Note: the PDK is modified. The flow below ran on ASAP7 with modified .lib files, in which the cells' delays, pin capacitances and power were randomly rescaled. The results are therefore not those of the original ASAP7. The other PDK files (.lef, .gds, wire RC) are unchanged.

==> src/rtl/dma_job_scheduler.sv <==
// dma_job_scheduler
// Front-end controller for the NASTI data mover. Takes copy jobs from
// NUM_REQ requesters, picks one round-robin, rejects malformed jobs,
// drives the mover through its en/done handshake under a watchdog and
// returns one completion (id + status) per accepted job.
//
// Handshakes: a transfer on req_* or cpl_* happens on a rising aclk edge
// where valid and ready are both high; valid is held until that edge.
//
// Ports:
//   aclk, areset                 clock, synchronous active-high reset
//   req_valid/req_ready          per-requester job handshake (ready one-hot or zero)
//   req_src_addr/dest_addr/length  packed job fields, slice i = requester i
//   cpl_valid/cpl_ready          completion handshake
//   cpl_id, cpl_status           requester index, 00 ok / 01 rejected / 10 timeout
//   mv_src_addr/dest_addr/length job fields presented to the mover
//   mv_en, mv_done               one-cycle start pulse, mover idle flag
//   busy                         high whenever the controller is not IDLE
//   dbg_state, dbg_rr_ptr        FSM state and round-robin pointer for observation
module dma_job_scheduler #(
    parameter int NUM_REQ        = 4,
    parameter int ADDR_WIDTH     = 64,
    parameter int TIMEOUT_CYCLES = 65535,
    parameter int ID_W           = (NUM_REQ > 1) ? $clog2(NUM_REQ) : 1
) (
    input  logic                          aclk,
    input  logic                          areset,
    input  logic [NUM_REQ-1:0]            req_valid,
    output logic [NUM_REQ-1:0]            req_ready,
    input  logic [NUM_REQ*ADDR_WIDTH-1:0] req_src_addr,
    input  logic [NUM_REQ*ADDR_WIDTH-1:0] req_dest_addr,
    input  logic [NUM_REQ*ADDR_WIDTH-1:0] req_length,
    output logic                          cpl_valid,
    input  logic                          cpl_ready,
    output logic [ID_W-1:0]               cpl_id,
    output logic [1:0]                    cpl_status,
    output logic [ADDR_WIDTH-1:0]         mv_src_addr,
    output logic [ADDR_WIDTH-1:0]         mv_dest_addr,
    output logic [ADDR_WIDTH-1:0]         mv_length,
    output logic                          mv_en,
    input  logic                          mv_done,
    output logic                          busy,
    output logic [2:0]                    dbg_state,
    output logic [ID_W-1:0]               dbg_rr_ptr
);

    typedef enum logic [2:0] {
        S_IDLE      = 3'd0,
        S_LAUNCH    = 3'd1,
        S_WAIT_BUSY = 3'd2,
        S_WAIT_DONE = 3'd3,
        S_CPL       = 3'd4
    } state_t;

    localparam logic [1:0] ST_OK      = 2'b00;
    localparam logic [1:0] ST_REJECT  = 2'b01;
    localparam logic [1:0] ST_TIMEOUT = 2'b10;

    // Expiry is flagged when the counter reaches TIMEOUT_CYCLES-1.
    localparam logic [31:0] WDOG_LIMIT =
        (TIMEOUT_CYCLES > 0) ? 32'(TIMEOUT_CYCLES - 1) : 32'd0;

    state_t                r_state;
    logic [ID_W-1:0]       r_rr_ptr;
    logic [ID_W-1:0]       r_cpl_id;
    logic [1:0]            r_status;
    logic                  r_cpl_valid;
    logic                  r_mv_en;
    logic                  r_busy;
    logic [ADDR_WIDTH-1:0] r_mv_src;
    logic [ADDR_WIDTH-1:0] r_mv_dest;
    logic [ADDR_WIDTH-1:0] r_mv_len;
    logic [31:0]           r_wdog;

    logic                  w_found;
    logic [ID_W-1:0]       w_winner;
    int                    w_idx;
    logic                  w_grant;
    logic [ADDR_WIDTH-1:0] w_sel_src;
    logic [ADDR_WIDTH-1:0] w_sel_dest;
    logic [ADDR_WIDTH-1:0] w_sel_len;
    logic                  w_bad;
    logic                  w_expired;

    // Round-robin search: first valid requester at or above rr_ptr, wrapping.
    always_comb begin
        w_found  = 1'b0;
        w_winner = '0;
        w_idx    = 0;
        for (int k = 0; k < NUM_REQ; k++) begin
            w_idx = (int'(r_rr_ptr) + k) % NUM_REQ;
            if (!w_found && req_valid[ID_W'(w_idx)]) begin
                w_found  = 1'b1;
                w_winner = ID_W'(w_idx);
            end
        end
    end

    // A grant needs an idle controller and an idle mover; this also keeps a
    // timed-out mover from being relaunched while it is still running.
    assign w_grant = (r_state == S_IDLE) && mv_done && w_found;

    always_comb begin
        req_ready = '0;
        if (w_grant) begin
            req_ready[w_winner] = 1'b1;
        end
    end

    assign w_sel_src  = req_src_addr [w_winner*ADDR_WIDTH +: ADDR_WIDTH];
    assign w_sel_dest = req_dest_addr[w_winner*ADDR_WIDTH +: ADDR_WIDTH];
    assign w_sel_len  = req_length   [w_winner*ADDR_WIDTH +: ADDR_WIDTH];

    // The mover works in 8-byte beats: everything must be 8-byte aligned.
    assign w_bad = (w_sel_len == '0) || (|w_sel_src[2:0]) ||
                   (|w_sel_dest[2:0]) || (|w_sel_len[2:0]);

    assign w_expired = (TIMEOUT_CYCLES != 0) && (r_wdog >= WDOG_LIMIT);

    always_ff @(posedge aclk) begin
        if (areset) begin
            r_state     <= S_IDLE;
            r_rr_ptr    <= '0;
            r_cpl_id    <= '0;
            r_status    <= ST_OK;
            r_cpl_valid <= 1'b0;
            r_mv_en     <= 1'b0;
            r_busy      <= 1'b0;
            r_mv_src    <= '0;
            r_mv_dest   <= '0;
            r_mv_len    <= '0;
            r_wdog      <= '0;
        end else begin
            r_mv_en <= 1'b0;
            case (r_state)
                S_IDLE: begin
                    if (w_grant) begin
                        r_mv_src  <= w_sel_src;
                        r_mv_dest <= w_sel_dest;
                        r_mv_len  <= w_sel_len;
                        r_cpl_id  <= w_winner;
                        r_rr_ptr  <= (w_winner == ID_W'(NUM_REQ - 1)) ? '0 : w_winner + 1'b1;
                        r_busy    <= 1'b1;
                        if (w_bad) begin
                            r_status    <= ST_REJECT;
                            r_cpl_valid <= 1'b1;
                            r_state     <= S_CPL;
                        end else begin
                            r_mv_en <= 1'b1;
                            r_state <= S_LAUNCH;
                        end
                    end
                end
                S_LAUNCH: begin
                    r_wdog  <= '0;
                    r_state <= S_WAIT_BUSY;
                end
                S_WAIT_BUSY: begin
                    r_wdog <= r_wdog + 32'd1;
                    // Seeing the mover go busy takes priority over expiry.
                    if (!mv_done) begin
                        r_state <= S_WAIT_DONE;
                    end else if (w_expired) begin
                        r_status    <= ST_TIMEOUT;
                        r_cpl_valid <= 1'b1;
                        r_state     <= S_CPL;
                    end
                end
                S_WAIT_DONE: begin
                    r_wdog <= r_wdog + 32'd1;
                    if (mv_done) begin
                        r_status    <= ST_OK;
                        r_cpl_valid <= 1'b1;
                        r_state     <= S_CPL;
                    end else if (w_expired) begin
                        r_status    <= ST_TIMEOUT;
                        r_cpl_valid <= 1'b1;
                        r_state     <= S_CPL;
                    end
                end
                S_CPL: begin
                    if (cpl_ready) begin
                        r_cpl_valid <= 1'b0;
                        r_busy      <= 1'b0;
                        r_state     <= S_IDLE;
                    end
                end
                default: begin
                    r_state <= S_IDLE;
                end
            endcase
        end
    end

    assign cpl_valid    = r_cpl_valid;
    assign cpl_id       = r_cpl_id;
    assign cpl_status   = r_status;
    assign mv_src_addr  = r_mv_src;
    assign mv_dest_addr = r_mv_dest;
    assign mv_length    = r_mv_len;
    assign mv_en        = r_mv_en;
    assign busy         = r_busy;
    assign dbg_state    = r_state;
    assign dbg_rr_ptr   = r_rr_ptr;

endmodule

==> config.mk <==
export PLATFORM = asap7
export DESIGN_NAME = dma_job_scheduler
export DESIGN_NICKNAME = d
export VERILOG_FILES = /design/src/rtl/dma_job_scheduler.sv
export SDC_FILE = /design/constraint.sdc
export NUM_CORES = 1
export LEC_CHECK = 0
export BUFFER_PORTS_ARGS = -buffer_cell BUFx2_ASAP7_75t_R
export CAP_MARGIN = 20
export CORE_AREA = 0.5 0.5 33.2 33.4
export CORNER = TC
export CTS_BUF_LIST = BUFx4_ASAP7_75t_R
export DETAILED_ROUTE_END_ITERATION = 12
export DIE_AREA = 0 0 33.7 33.9
export MAX_ROUTING_LAYER = M5
export PLACE_DENSITY = 0.49
export RECOVER_POWER = 50
export SLEW_MARGIN = 15
export SYNTH_ARGS = -nofsm -noshare
export SYNTH_HDL_FRONTEND = slang
export SYNTH_SLANG_ARGS = --single-unit
export TC_NLDM_LIB_FILES = /design/modified/asap7sc7p5t_AO_RVT_TT_nldm_211120.lib /design/modified/asap7sc7p5t_INVBUF_RVT_TT_nldm_220122.lib /design/modified/asap7sc7p5t_OA_RVT_TT_nldm_211120.lib /design/modified/asap7sc7p5t_SIMPLE_RVT_TT_nldm_211120.lib /design/modified/asap7sc7p5t_SEQ_RVT_TT_nldm_220123.lib
==> constraint.sdc <==
# times in ps, capacitances in fF
create_clock -name aclk -period 540 [get_ports aclk]
set_clock_uncertainty 5 [all_clocks]
set_input_delay 54 -clock aclk [delete_from_list [all_inputs] [get_ports aclk]]
set_output_delay 54 -clock aclk [all_outputs]
set_load 5 [all_outputs]
==> asap7_excerpts/config.mk <==
# From asap7/config.mk (excerpt)
# The design's config.mk overrides what is set with ?=.
export DONT_USE_CELLS          = *x1p*_ASAP7* *xp*_ASAP7*
export DONT_USE_CELLS          += SDF* ICG*
export IO_PLACER_H             ?= M4
export IO_PLACER_V             ?= M5
export MIN_ROUTING_LAYER       ?= M2
export MIN_CLK_ROUTING_LAYER   ?= M4
export MAX_ROUTING_LAYER       ?= M7
==> asap7_excerpts/tech.lef <==
# From asap7/lef/asap7_tech_1x_201209.lef (excerpt)
LAYER M1
  TYPE ROUTING ;
  DIRECTION VERTICAL ;
  PITCH 0.036 ;
  WIDTH 0.018 ;
END M1
LAYER M2
  TYPE ROUTING ;
  DIRECTION HORIZONTAL ;
  WIDTH 0.018 ;
  PITCH 0.045 0.036 ;
END M2
LAYER M3
  TYPE ROUTING ;
  DIRECTION VERTICAL ;
  PITCH 0.036 ;
  WIDTH 0.018 ;
END M3
LAYER M4
  TYPE ROUTING ;
  DIRECTION HORIZONTAL ;
  PITCH 0.048 ;
  WIDTH 0.024 ;
END M4
LAYER M5
  TYPE ROUTING ;
  DIRECTION VERTICAL ;
  PITCH 0.048 ;
  WIDTH 0.024 ;
END M5
LAYER M6
  TYPE ROUTING ;
  DIRECTION HORIZONTAL ;
  PITCH 0.064 ;
  WIDTH 0.032 ;
END M6
LAYER M7
  TYPE ROUTING ;
  DIRECTION VERTICAL ;
  PITCH 0.064 ;
  WIDTH 0.032 ;
  TYPE ROUTING ;
  DIRECTION VERTICAL ;
END M7
# From asap7/lef/asap7sc7p5t_28_R_1x_220121a.lef (excerpt)
SITE asap7sc7p5t
  CLASS CORE ;
  SIZE 0.054 BY 0.270 ;
END asap7sc7p5t
==> asap7_excerpts/setRC.tcl <==
# From asap7/setRC.tcl (excerpt)
# kohm/um and fF/um, for estimates until the routed wires are extracted.
set_layer_rc -layer M2 -resistance 4.62311E-02 -capacitance 1.84542E-01
set_layer_rc -layer M3 -resistance 3.63251E-02 -capacitance 1.53955E-01
set_layer_rc -layer M4 -resistance 2.03083E-02 -capacitance 1.89434E-01
set_layer_rc -layer M5 -resistance 1.93005E-02 -capacitance 1.71593E-01
set_layer_rc -layer M6 -resistance 1.18619E-02 -capacitance 1.76146E-01
set_layer_rc -layer M7 -resistance 1.25311E-02 -capacitance 1.47030E-01
set_wire_rc -signal -resistance 3.23151E-02 -capacitance 1.73323E-01
set_wire_rc -clock -resistance 5.13971E-02 -capacitance 1.44549E-01
==> asap7_excerpts/modified/cells.lib <==
/* Modified .lib (not the original ASAP7 values) */
/* An excerpt, not the whole library; the values are the modified ones that the flow read. It holds,
   for a selection of cell families, the type with the most total area after synthesis. It also
   covers part of the worst setup path after synthesis. Delay tables are given for some arcs of that
   path, cut to the rows and columns near its slews and loads. Where several tables fit an arc's
   edges, the slowest sets its delay; tables that set no delay on this path are left out. The other
   tables are samples, cut to their first index points. All files have the units and conditions of
   the first. Other cells, attributes and tables are omitted. */
/* /design/modified/asap7sc7p5t_AO_RVT_TT_nldm_211120.lib (modified) */
library (asap7sc7p5t_AO_RVT_TT_nldm_211120) {
  delay_model : table_lookup;
  capacitive_load_unit (1,ff);
  leakage_power_unit : "1pW";
  time_unit : "1ps";
  voltage_unit : "1V";
  nom_voltage : 0.7;
  lu_table_template (delay_template_7x7_x1) {
    variable_1 : input_net_transition;
    variable_2 : total_output_net_capacitance;
  }
  cell (AO21x1_ASAP7_75t_R) {
    area : 0.08748;
    leakage_power () {
      value : 258.439;
    }
    pin (Y) {
      direction : output;
      function : "(A1 * A2) + (B)";
    }
    pin (A1) {
      direction : input;
      capacitance : 0.472621;
    }
    pin (A2) {
      direction : input;
      capacitance : 0.484517;
    }
    pin (B) {
      direction : input;
      capacitance : 0.485126;
    }
  }
  cell (AO32x1_ASAP7_75t_R) {
    area : 0.11664;
    pin (Y) {
      direction : output;
      function : "(A1 * A2 * A3) + (B1 * B2)";
      timing () {
        related_pin : "B2";
        timing_sense : positive_unate;
        timing_type : combinational;
        when : "(A1 * A2 * !A3 * B1)";
        cell_fall (delay_template_7x7_x1) {
          index_1 ("10, 20");
          index_2 ("0.72, 1.44");
          values ( \
            "20.7798, 23.1532", \
            "22.9238, 25.3051" \
          );
        }
      }
    }
    pin (A1) {
      direction : input;
      capacitance : 0.427039;
    }
    pin (A2) {
      direction : input;
      capacitance : 0.354341;
    }
    pin (A3) {
      direction : input;
      capacitance : 0.395528;
    }
    pin (B1) {
      direction : input;
      capacitance : 0.376593;
    }
    pin (B2) {
      direction : input;
      capacitance : 0.340963;
    }
  }
}
/* /design/modified/asap7sc7p5t_INVBUF_RVT_TT_nldm_220122.lib (modified) */
library (asap7sc7p5t_INVBUF_RVT_TT_nldm_211120) {
  lu_table_template (delay_template_7x7_x1) {
    variable_1 : input_net_transition;
    variable_2 : total_output_net_capacitance;
  }
  cell (BUFx2_ASAP7_75t_R) {
    area : 0.0729;
    leakage_power () {
      value : 195.089;
    }
    pin (Y) {
      direction : output;
      function : "A";
    }
    pin (A) {
      direction : input;
      capacitance : 0.448794;
    }
  }
  cell (BUFx6f_ASAP7_75t_R) {
    area : 0.1458;
    pin (Y) {
      direction : output;
      function : "A";
      timing () {
        related_pin : "A";
        timing_sense : positive_unate;
        timing_type : combinational;
        cell_fall (delay_template_7x7_x1) {
          index_1 ("10, 20");
          index_2 ("2.88, 5.76");
          values ( \
            "13.2644, 14.9521", \
            "15.9453, 17.6092" \
          );
        }
      }
    }
    pin (A) {
      direction : input;
      capacitance : 1.01041;
    }
  }
  cell (INVx1_ASAP7_75t_R) {
    area : 0.04374;
    leakage_power () {
      value : 96.6901;
    }
    pin (Y) {
      direction : output;
      function : "!A";
    }
    pin (A) {
      direction : input;
      capacitance : 0.564134;
    }
  }
  cell (INVx2_ASAP7_75t_R) {
    area : 0.05832;
    pin (Y) {
      direction : output;
      function : "!A";
      timing () {
        related_pin : "A";
        timing_sense : negative_unate;
        timing_type : combinational;
        cell_fall (delay_template_7x7_x1) {
          index_1 ("20, 40");
          index_2 ("5.76, 11.52");
          values ( \
            "19.012, 28.8006", \
            "25.4431, 36.5013" \
          );
        }
      }
    }
    pin (A) {
      direction : input;
      capacitance : 1.08546;
    }
  }
}
/* /design/modified/asap7sc7p5t_OA_RVT_TT_nldm_211120.lib (modified) */
library (asap7sc7p5t_OA_RVT_TT_nldm_211120) {
  lu_table_template (delay_template_7x7_x1) {
    variable_1 : input_net_transition;
    variable_2 : total_output_net_capacitance;
  }
  power_lut_template (power_template_7x7_x1) {
    variable_1 : input_transition_time;
    variable_2 : total_output_net_capacitance;
  }
  cell (OA211x2_ASAP7_75t_R) {
    area : 0.11664;
    leakage_power () {
      value : 217.071;
    }
    pin (Y) {
      direction : output;
      function : "(A1 * B * C) + (A2 * B * C)";
      timing () {
        related_pin : "A1";
        timing_sense : positive_unate;
        timing_type : combinational;
        cell_rise (delay_template_7x7_x1) {
          index_1 ("5, 10");
          index_2 ("1.44, 2.88, 5.76");
          values ( \
            "26.5702, 30.7987, 37.8586", \
            "27.9933, 32.2271, 39.2787" \
          );
        }
      }
      internal_power () {
        related_pin : "C";
        when : "(!A1 * A2 * B)";
        rise_power (power_template_7x7_x1) {
          index_1 ("5, 10");
          index_2 ("1.44, 2.88, 5.76");
          values ( \
            "0.220766, 0.228017, 0.237282", \
            "0.218453, 0.225868, 0.23577" \
          );
        }
      }
    }
    pin (A1) {
      direction : input;
      capacitance : 0.488092;
    }
    pin (A2) {
      direction : input;
      capacitance : 0.516908;
    }
    pin (B) {
      direction : input;
      capacitance : 0.393812;
    }
    pin (C) {
      direction : input;
      capacitance : 0.404454;
    }
  }
}
/* /design/modified/asap7sc7p5t_SIMPLE_RVT_TT_nldm_211120.lib (modified) */
library (asap7sc7p5t_SIMPLE_RVT_TT_nldm_211120) {
  lu_table_template (delay_template_7x7_x1) {
    variable_1 : input_net_transition;
    variable_2 : total_output_net_capacitance;
  }
  power_lut_template (power_template_7x7_x1) {
    variable_1 : input_transition_time;
    variable_2 : total_output_net_capacitance;
  }
  cell (AND3x1_ASAP7_75t_R) {
    area : 0.08748;
    leakage_power () {
      value : 185.398;
    }
    pin (Y) {
      direction : output;
      function : "(A * B * C)";
      timing () {
        related_pin : "A";
        timing_sense : positive_unate;
        timing_type : combinational;
        cell_fall (delay_template_7x7_x1) {
          index_1 ("20, 40");
          index_2 ("0.72, 1.44, 2.88");
          values ( \
            "18.9512, 21.6271, 26.5199", \
            "23.537, 26.3348, 31.3535" \
          );
        }
      }
    }
    pin (A) {
      direction : input;
      capacitance : 0.572062;
    }
    pin (B) {
      direction : input;
      capacitance : 0.536425;
    }
    pin (C) {
      direction : input;
      capacitance : 0.535721;
    }
  }
  cell (NAND2x1_ASAP7_75t_R) {
    area : 0.08748;
    leakage_power () {
      value : 212.579;
    }
    pin (Y) {
      direction : output;
      function : "(!A) + (!B)";
      timing () {
        related_pin : "A";
        timing_sense : negative_unate;
        timing_type : combinational;
        cell_rise (delay_template_7x7_x1) {
          index_1 ("5, 10, 20");
          index_2 ("0.72, 1.44");
          values ( \
            "11.2073, 14.4086", \
            "13.0599, 16.3663", \
            "17.0108, 20.2549" \
          );
        }
      }
      internal_power () {
        related_pin : "B";
        rise_power (power_template_7x7_x1) {
          index_1 ("5, 10, 20");
          index_2 ("0.72, 1.44");
          values ( \
            "0.217162, 0.225801", \
            "0.208619, 0.215387", \
            "0.200168, 0.205317" \
          );
        }
      }
    }
    pin (A) {
      direction : input;
      capacitance : 1.0892;
    }
    pin (B) {
      direction : input;
      capacitance : 1.08936;
    }
  }
  cell (NOR2x1_ASAP7_75t_R) {
    area : 0.08748;
    leakage_power () {
      value : 107.502;
    }
    pin (Y) {
      direction : output;
      function : "(!A * !B)";
      timing () {
        related_pin : "A";
        timing_sense : negative_unate;
        timing_type : combinational;
        cell_rise (delay_template_7x7_x1) {
          index_1 ("5, 10, 20");
          index_2 ("0.72, 1.44, 2.88");
          values ( \
            "6.83716, 8.90402, 12.9758", \
            "7.94484, 10.028, 14.1209", \
            "9.70351, 12.0216, 16.1364" \
          );
        }
      }
    }
    pin (A) {
      direction : input;
      capacitance : 0.901224;
    }
    pin (B) {
      direction : input;
      capacitance : 0.915462;
    }
  }
  cell (OR3x1_ASAP7_75t_R) {
    area : 0.08748;
    leakage_power () {
      value : 188.682;
    }
    pin (Y) {
      direction : output;
      function : "(A) + (B) + (C)";
    }
    pin (A) {
      direction : input;
      capacitance : 0.443632;
    }
    pin (B) {
      direction : input;
      capacitance : 0.414797;
    }
    pin (C) {
      direction : input;
      capacitance : 0.415011;
    }
  }
  cell (OR5x1_ASAP7_75t_R) {
    area : 0.11664;
    pin (Y) {
      direction : output;
      function : "(A) + (B) + (C) + (D) + (E)";
      timing () {
        related_pin : "E";
        timing_sense : positive_unate;
        timing_type : combinational;
        cell_fall (delay_template_7x7_x1) {
          index_1 ("5, 10, 20");
          index_2 ("0.72, 1.44, 2.88");
          values ( \
            "50.4253, 55.4842, 63.5251", \
            "51.6484, 56.6666, 64.754", \
            "53.7404, 58.7644, 66.8451" \
          );
        }
      }
    }
    pin (A) {
      direction : input;
      capacitance : 0.387496;
    }
    pin (B) {
      direction : input;
      capacitance : 0.35225;
    }
    pin (C) {
      direction : input;
      capacitance : 0.351004;
    }
    pin (D) {
      direction : input;
      capacitance : 0.351477;
    }
    pin (E) {
      direction : input;
      capacitance : 0.379458;
    }
  }
  cell (XOR2x2_ASAP7_75t_R) {
    area : 0.16038;
    leakage_power () {
      value : 378.086;
    }
    pin (Y) {
      direction : output;
      function : "(A * !B) + (!A * B)";
      timing () {
        related_pin : "A";
        timing_sense : positive_unate;
        timing_type : combinational;
        when : "!B";
        cell_rise (delay_template_7x7_x1) {
          index_1 ("5, 10");
          index_2 ("1.44, 2.88, 5.76");
          values ( \
            "14.1104, 16.5034, 20.6047", \
            "14.8493, 17.2407, 21.3419" \
          );
        }
      }
    }
    pin (A) {
      direction : input;
      capacitance : 0.930045;
    }
    pin (B) {
      direction : input;
      capacitance : 0.981751;
    }
  }
}
/* /design/modified/asap7sc7p5t_SEQ_RVT_TT_nldm_220123.lib (modified) */
library (asap7sc7p5t_SEQ_RVT_TT_nldm_220123) {
  lu_table_template (delay_template_7x7) {
    variable_1 : input_net_transition;
    variable_2 : total_output_net_capacitance;
  }
  power_lut_template (passive_power_template_7x1) {
    variable_1 : input_transition_time;
  }
  cell (DFFHQNx1_ASAP7_75t_R) {
    area : 0.2916;
    leakage_power () {
      value : 321.632;
    }
    pin (QN) {
      direction : output;
      function : "IQN";
      timing () {
        related_pin : "CLK";
        timing_sense : non_unate;
        timing_type : rising_edge;
        cell_rise (delay_template_7x7) {
          index_1 ("5, 10");
          index_2 ("2.88, 5.76");
          values ( \
            "53.1285, 64.9722", \
            "54.6707, 66.5129" \
          );
        }
      }
    }
    pin (CLK) {
      direction : input;
      capacitance : 0.41302;
      internal_power () {
        when : "(!D * !QN)";
        fall_power (passive_power_template_7x1) {
          index_1 ("5, 10");
          values ( \
            "0.717296, 0.713006" \
          );
        }
      }
    }
    pin (D) {
      direction : input;
      capacitance : 0.486175;
    }
    ff (IQN,IQNN) {
      clocked_on : "CLK";
      next_state : "!D";
    }
  }
}
The following results are with the modified .lib, not the original.
## Yosys cells after proc, flatten, opt, wreduce, memory -nomap -nowiden

Cells that the tools add are included.

| operators by class | value |
|---|---|
| add/sub/neg operators | 5 |
| $lt $le $gt $ge | 7 |
| equality and inequality tests | 9 |
| shifts and indexed selects | 3 |
| mux-type cells | 48 |
| bitwise logic cells | 2 |
| reduce and logical (&&, ||, !) cells | 28 |

Operators by type and width:

| operator | count |
|---|---|
| $shiftx A256 B9 Y64 | 3 |
| $logic_not A64 Y1 | 1 |
| $pmux W32 S2 | 1 |
| $add A32 B1 Y32 const B | 1 |
| $ge A32 B16 Y1 const B | 1 |
| $mux W1 | 21 |
| $mux W2 | 10 |
| $mux W3 | 6 |
| $lt A2 B4 Y1 const B | 4 |
| $pmux W3 S5 | 1 |
| $reduce_or A3 Y1 | 4 |
| $bmux W1 S2 | 4 |
| $ne A2 B2 Y1 const B | 4 |
| $eq A3 B2 Y1 const B | 2 |
| $logic_and A1 B1 Y1 | 6 |
| $pmux W2 S3 | 1 |
| $reduce_and A5 Y1 | 1 |
| $add A2 B1 Y2 const B | 2 |
| $add A2 B2 Y2 const B | 2 |
| $mux W4 | 1 |
| $pmux W1 S4 | 1 |
| $reduce_and A2 Y1 | 2 |
| $reduce_and A4 Y1 | 1 |
| $reduce_bool A2 Y1 | 2 |
| other kinds (15) | 20 |

| word-level totals | value |
|---|---|
| register bits after elaboration | 236 |
| input port bits | 776 |
| word-level logic and storage cells | 113 |

## Depth between registers and ports, before layout

| depth | value |
|---|---|
| depth after elaboration | 21 |
| gate-level depth with buffers | 16 |
| depth with buffers taken out | 10 |

## Worst setup path after synthesis

Ideal clock, no wire load.

| path | value |
|---|---|
| path type | register to register |
| start | register r_rr_ptr[0], in the netlist dbg_rr_ptr[0] |
| end | register r_status[0], in the netlist cpl_status[0] |
| data arrival time | 458.0 ps |
| required time | 530.8 ps |
| setup slack | 72.8 ps |
| cell stages (with the launch flop) | 16 |
| cells stage by stage | DFFHQNx1 -> INVx2 -> AND3x1 -> BUFx2 -> OR3x1 -> BUFx3 -> BUFx6f -> AND3x1 -> OR4x1 -> OR4x1 -> OR5x1 -> OR4x1 -> BUFx3 -> OR3x1 -> AO32x1 -> BUFx2 |

| between the ends | value |
|---|---|
| word-level cells in the longest chain between the ends | 20 |
| elaborated cells between the ends (all ways) | 43 |

RTL lines:

| item | RTL line | RTL |
|---|---|---|
| start, declared | 64 | `logic [ID_W-1:0] r_rr_ptr;` |
| start signal, assigned | 142 | `r_rr_ptr <= (w_winner == ID_W'(NUM_REQ - 1)) ? '0 : w_winner + 1'b1;` |
| parallel branches: the longest is 19 deep, another holds $add A2 B1 Y2 | n/a |  |
| $reduce_and A4 Y1 (no source line) * | n/a |  |
| end signal, assigned | 125 | `r_status <= ST_OK;` |
| end signal, assigned | 145 | `r_status <= ST_REJECT;` |
| end signal, assigned | 164 | `r_status <= ST_TIMEOUT;` |
| end, declared | 66 | `logic [1:0] r_status;` |

Every way passes the cells marked *. The select of a mux whose other input is x is not followed.
A chain may end at the register's enable or synchronous reset.

## Final worst setup path

| path | value |
|---|---|
| start | register r_rr_ptr[1], in the netlist dbg_rr_ptr[1] |
| end | register r_status[1], in the netlist cpl_status[1] |

The elaborated chain is that of the path after synthesis.

## Use of the excerpt's cells after synthesis

Instances and area:

| cell | count | area (µm²) |
|---|---|---|
| DFFHQNx1 | 236 | 68.818 |
| OA211x2 | 465 | 54.238 |
| NAND2x1 | 275 | 24.057 |
| INVx1 | 489 | 21.389 |
| AND3x1 | 184 | 16.096 |
| BUFx2 | 213 | 15.528 |
| OR3x1 | 87 | 7.611 |
| AO21x1 | 44 | 3.849 |
| OR5x1 | 9 | 1.050 |
| BUFx6f | 5 | 0.729 |
| NOR2x1 | 7 | 0.612 |
| AO32x1 | 5 | 0.583 |
| XOR2x2 | 3 | 0.481 |
| INVx2 | 1 | 0.058 |
| types not in the excerpt (23) | 440 | 48.376 |
| all cells | 2,463 | 263.475 |

## Worst setup path after synthesis, arc by arc

Ideal clock, no wire load.

| start of the path | value |
|---|---|
| path type | register to register |
| clock arrival at the launching flip-flop | 0.0 ps |

Arcs:

| cell | arc | edge in and out | input slew (ps) | fanout | output load (fF) | cell delay (ps) |
|---|---|---|---|---|---|---|
| DFFHQNx1 | CLK to QN | rise to rise | 0.0 | 6 | 3.73 | 55.1 |
| INVx2 | A to Y | rise to fall | 39.3 | 4 | 6.64 | 26.9 |
| AND3x1 | A to Y | fall to fall | 31.4 | 1 | 0.45 | 20.5 |
| BUFx2 | A to Y | fall to fall | 7.1 | 8 | 6.18 | 21.2 |
| OR3x1 | B to Y | fall to fall | 18.7 | 1 | 0.53 | 33.0 |
| BUFx3 | A to Y | fall to fall | 11.9 | 9 | 4.76 | 17.8 |
| BUFx6f | A to Y | fall to fall | 11.5 | 10 | 5.25 | 15.1 |
| AND3x1 | B to Y | fall to fall | 8.0 | 1 | 0.41 | 14.5 |
| OR4x1 | C to Y | fall to fall | 6.5 | 2 | 0.93 | 41.6 |
| OR4x1 | C to Y | fall to fall | 17.2 | 1 | 0.38 | 40.6 |
| OR5x1 | E to Y | fall to fall | 12.9 | 1 | 0.41 | 50.1 |
| OR4x1 | C to Y | fall to fall | 15.3 | 1 | 0.53 | 41.1 |
| BUFx3 | A to Y | fall to fall | 14.1 | 8 | 5.69 | 19.3 |
| OR3x1 | A to Y | fall to fall | 13.0 | 1 | 0.34 | 28.6 |
| AO32x1 | B2 to Y | fall to fall | 10.4 | 1 | 0.45 | 20.0 |
| BUFx2 | A to Y | fall to fall | 7.0 | 1 | 0.48 | 12.8 |

| end of the path | value |
|---|---|
| data arrival time | 458.0 ps |
| required time | 530.8 ps |
| setup slack | 72.8 ps |

The following results are with the modified .lib, not the original.
==> flow_summary.ini <==
[yosys]
ys_warn_count = 1
synth_seq_area_share = 0.2612
yosys_register_bits = 236
postSynth.asyncResetShare = 0
synthDistinctLibCells = 37
synthesis.instances = 2463
post_synth.cell_area_avg_sq_um = 0.1070
syn-num-nets = 3239
dominantRegCellSynth = DFFHQNx1
netlist_area_sq_um = 263.5

[sta]
tightest_slew_ps = 230.8
slew_violations = 0
worst_slack_ps = 2.443
tns_ps = 0
setup-violations-final = 0
timing.fmax_mhz = 1860
timing.slew.headroom = 0.2786
hold_viol_final = 0
unrepaired_setup_endpoints_after_global_routing = no
timing.final.crit_period_ps = 537.6
final.period_utilization = 0.9955

[route]
vias = 26720
detail_route.iter0.violations = 683
route.detailed.vias_per_inst = 7.279
wire_per_inst_microns = 3.021
drt_drc_violations_left = 0
drt_pass1_iterations = 7
detail-route-antenna-nets = 0
routed_wire_length_microns = 11090

[clock_tree]
clock_net_sink_count = 236
insertion_delay_ps = 75
cts_inserted_buffers = 53
cts-root-to-sink-buffers = 3
root_buffer = BUFx4
ctsHtreeMaxLevel = 2
tritoncts_clock_tree = done
cts.clk_slew.worst_paths_ps = 12
cts_post_setup_buffers_inserted = 0

[placement]
dpl.hpwl_microns = 8839
pre_cts_slack_ps = 17.29
globalplace.congestion = 0.7613
io_buffers = 983

[critical_path]
cp.required_ps = 604
crit_type = reg2reg
critPathMostFrequentCell = BUFx6f
crit_path_end_kind = flop
arrival_ps = 601
cp_cell_sequence = AND3x1 > AO221x1 > OR3x1 > BUFx6f > BUFx6f > BUFx6f > OR3x1 > AO22x1 > OR5x1 > OR4x2 > OA211x2 > OA31x2
slowest_delay_ps = 67
timing.reg2reg.worst_path_depth = 12
crit_path_top_delay_cell = DFFHQNx2
cp-start-kind = flop
crit_fanout = 62

[global_route]
grt-ovfl-total = 0
largest_net_degree_at_the_start_of_global_routing = 97
grt_pass1_wl_microns = 15420
vias_in_the_first_global_route = 24000
grt_usage = 0.1441

[pwr]
combinational_fraction_of_design_power = 0.445
internal_power_uw = 1660
clock_power_share = 0.235
switching_share = 0.3005
net-switching-power_uw = 713.3
power_frac_seq = 0.320
power-per-cell-area_nw_per_um2 = 6941
power_leakage_uw = 0.4533
peakVddDrop_v = 0.002304

[floorplanning]
initial_core_util = 0.2473
fp.dieH_microns = 33.90
placement_rows = 121
die_width_microns = 33.70
floorplan.die_area_sq_um = 1142
placeableCoreArea_sq_um = 1066
floorplan.io_pins = 984

[layout]
final_net_count = 4108
layout-drive-gt1-share = 0.5330
antenna-diode-count = 0
layout_commonest_cell = BUFx2
most_frequent_cells_in_the_layout = 984 x BUFx2, 488 x INVx1, 465 x OA211x2
area.growth.synth_to_final_pct = 29.79

[status]
run_status = finished clean

[worst_hold_path]
min-delay-path-class = in2reg
min_path_cells = 2

[job]
timing.max_cap.violations = 0
## worst max-delay path, delay by kind of cell, from the launching register on
family          cells  cell delay, ps
buf+inv             3              82
compound gates      4             113
flops               1              67
simple gates        5             218
## power by group through the flow
stage | sequential (uW) | clock, uW | combinational [uW]
floorplan | 774 | 0 | 771
global placement | 776 | 0 | 1050
detailed placement | 776 | 0 | 1050
CTS | 760 | 568 | 1050
global route | 762 | 593 | 1090
finish | 760 | 557 | 1060
## synth_stat cells, drive strengths merged (2+ instances only)
master    n  area share
AOI22     2      0.0011
INV     491       0.082
OR5       9      0.0040
OR3      87       0.029
OAI21   132       0.058
AO32      5      0.0022
AND4     10      0.0039
AND3    184       0.061
OR2      53       0.018
NOR2      7      0.0023
BUF     234       0.068
OR4      65       0.025
OA211   465        0.21
AOI211    3      0.0020
AO22      4      0.0020
AOI21    18      0.0080
AO21     44       0.015
XOR2      3      0.0018
DFFHQN  236        0.26
NAND2   275       0.091
OA21     33       0.013
AND2     75       0.025
AO221     3      0.0017
OA31     17       0.014
## layer usage
layer / part of all wire / wire length [microns] / GRT usage
M7: 0 / 0 / -
M6: 0 / 0 / -
M2: 0.37 / 4149 / 0.2487
M3: 0.42 / 4611 / 0.1967
M5: 0.076 / 842 / 0.04722
M4: 0.13 / 1487 / 0.05571
## final timing paths
path | startpoint | endpoint | slack, ps
worst max-delay path | dbg_rr_ptr[1]$_SDFFE_PP0P_ | cpl_status[1]$_SDFFE_PP0P_ | 2
worst min-delay path | areset | r_wdog[2]$_SDFFE_PP0P_ | 15
worst max register to register | dbg_rr_ptr[1]$_SDFFE_PP0P_ | cpl_status[1]$_SDFFE_PP0P_ | 2
worst min register to register | busy$_SDFFE_PP0P_ | busy$_SDFFE_PP0P_ | 47
## sequential cells by signal, indices dropped and copies added (netlist names), 2 cells and up
name	flops
mv_dest_addr	64
mv_length	64
mv_src_addr	64
r_wdog	32
dbg_state	3
cpl_id	2
cpl_status	2
dbg_rr_ptr	2
## cell families (layout without fill, tap and decap cells)
kind of cell | count (synthesis) | after routing | synth area share
buf+inv | 725 | 1630 | 0.1498
flops | 236 | 236 | 0.2612
compound gates | 731 | 731 | 0.3264
simple gates | 767 | 767 | 0.2602
xor+xnor | 4 | 4 | 0.002435
## final cells by class
class                           instances  area (sq um)
Clock buffer                           74         7.552
Clock inverter                         17         1.006
Fill cell                            5650         723.6
Inverter                              491         21.56
Multi-Input combinational cell       1502         155.2
Sequential cell                       236         68.83
Tap cell                              303         8.835
Timing Repair Buffer                 1048         78.97
## stage by stage
step	utilization	area [sq um]	hold slack, ps	power, uW	cells
2_1_floorplan	-	263.5	43.86	1545	2463
3_5_place_dp	0.3126	333.1	46.19	1826	3579
6_report	0.3209	342.0	15.47	2374	3671
3_3_place_gp	0.3126	333.1	45.47	1829	3579
4_1_cts	0.3206	341.6	7.952	2382	3670
5_1_grt	0.3209	342.0	5.591	2449	3671
## timing repair
action / in CTS / in global routing
hold buffers: 0 / 0
gates resized for setup: 0 / 2
setup endpoints to repair: 0 / 4
No activity file was read; power rests on OpenSTA's default activity.
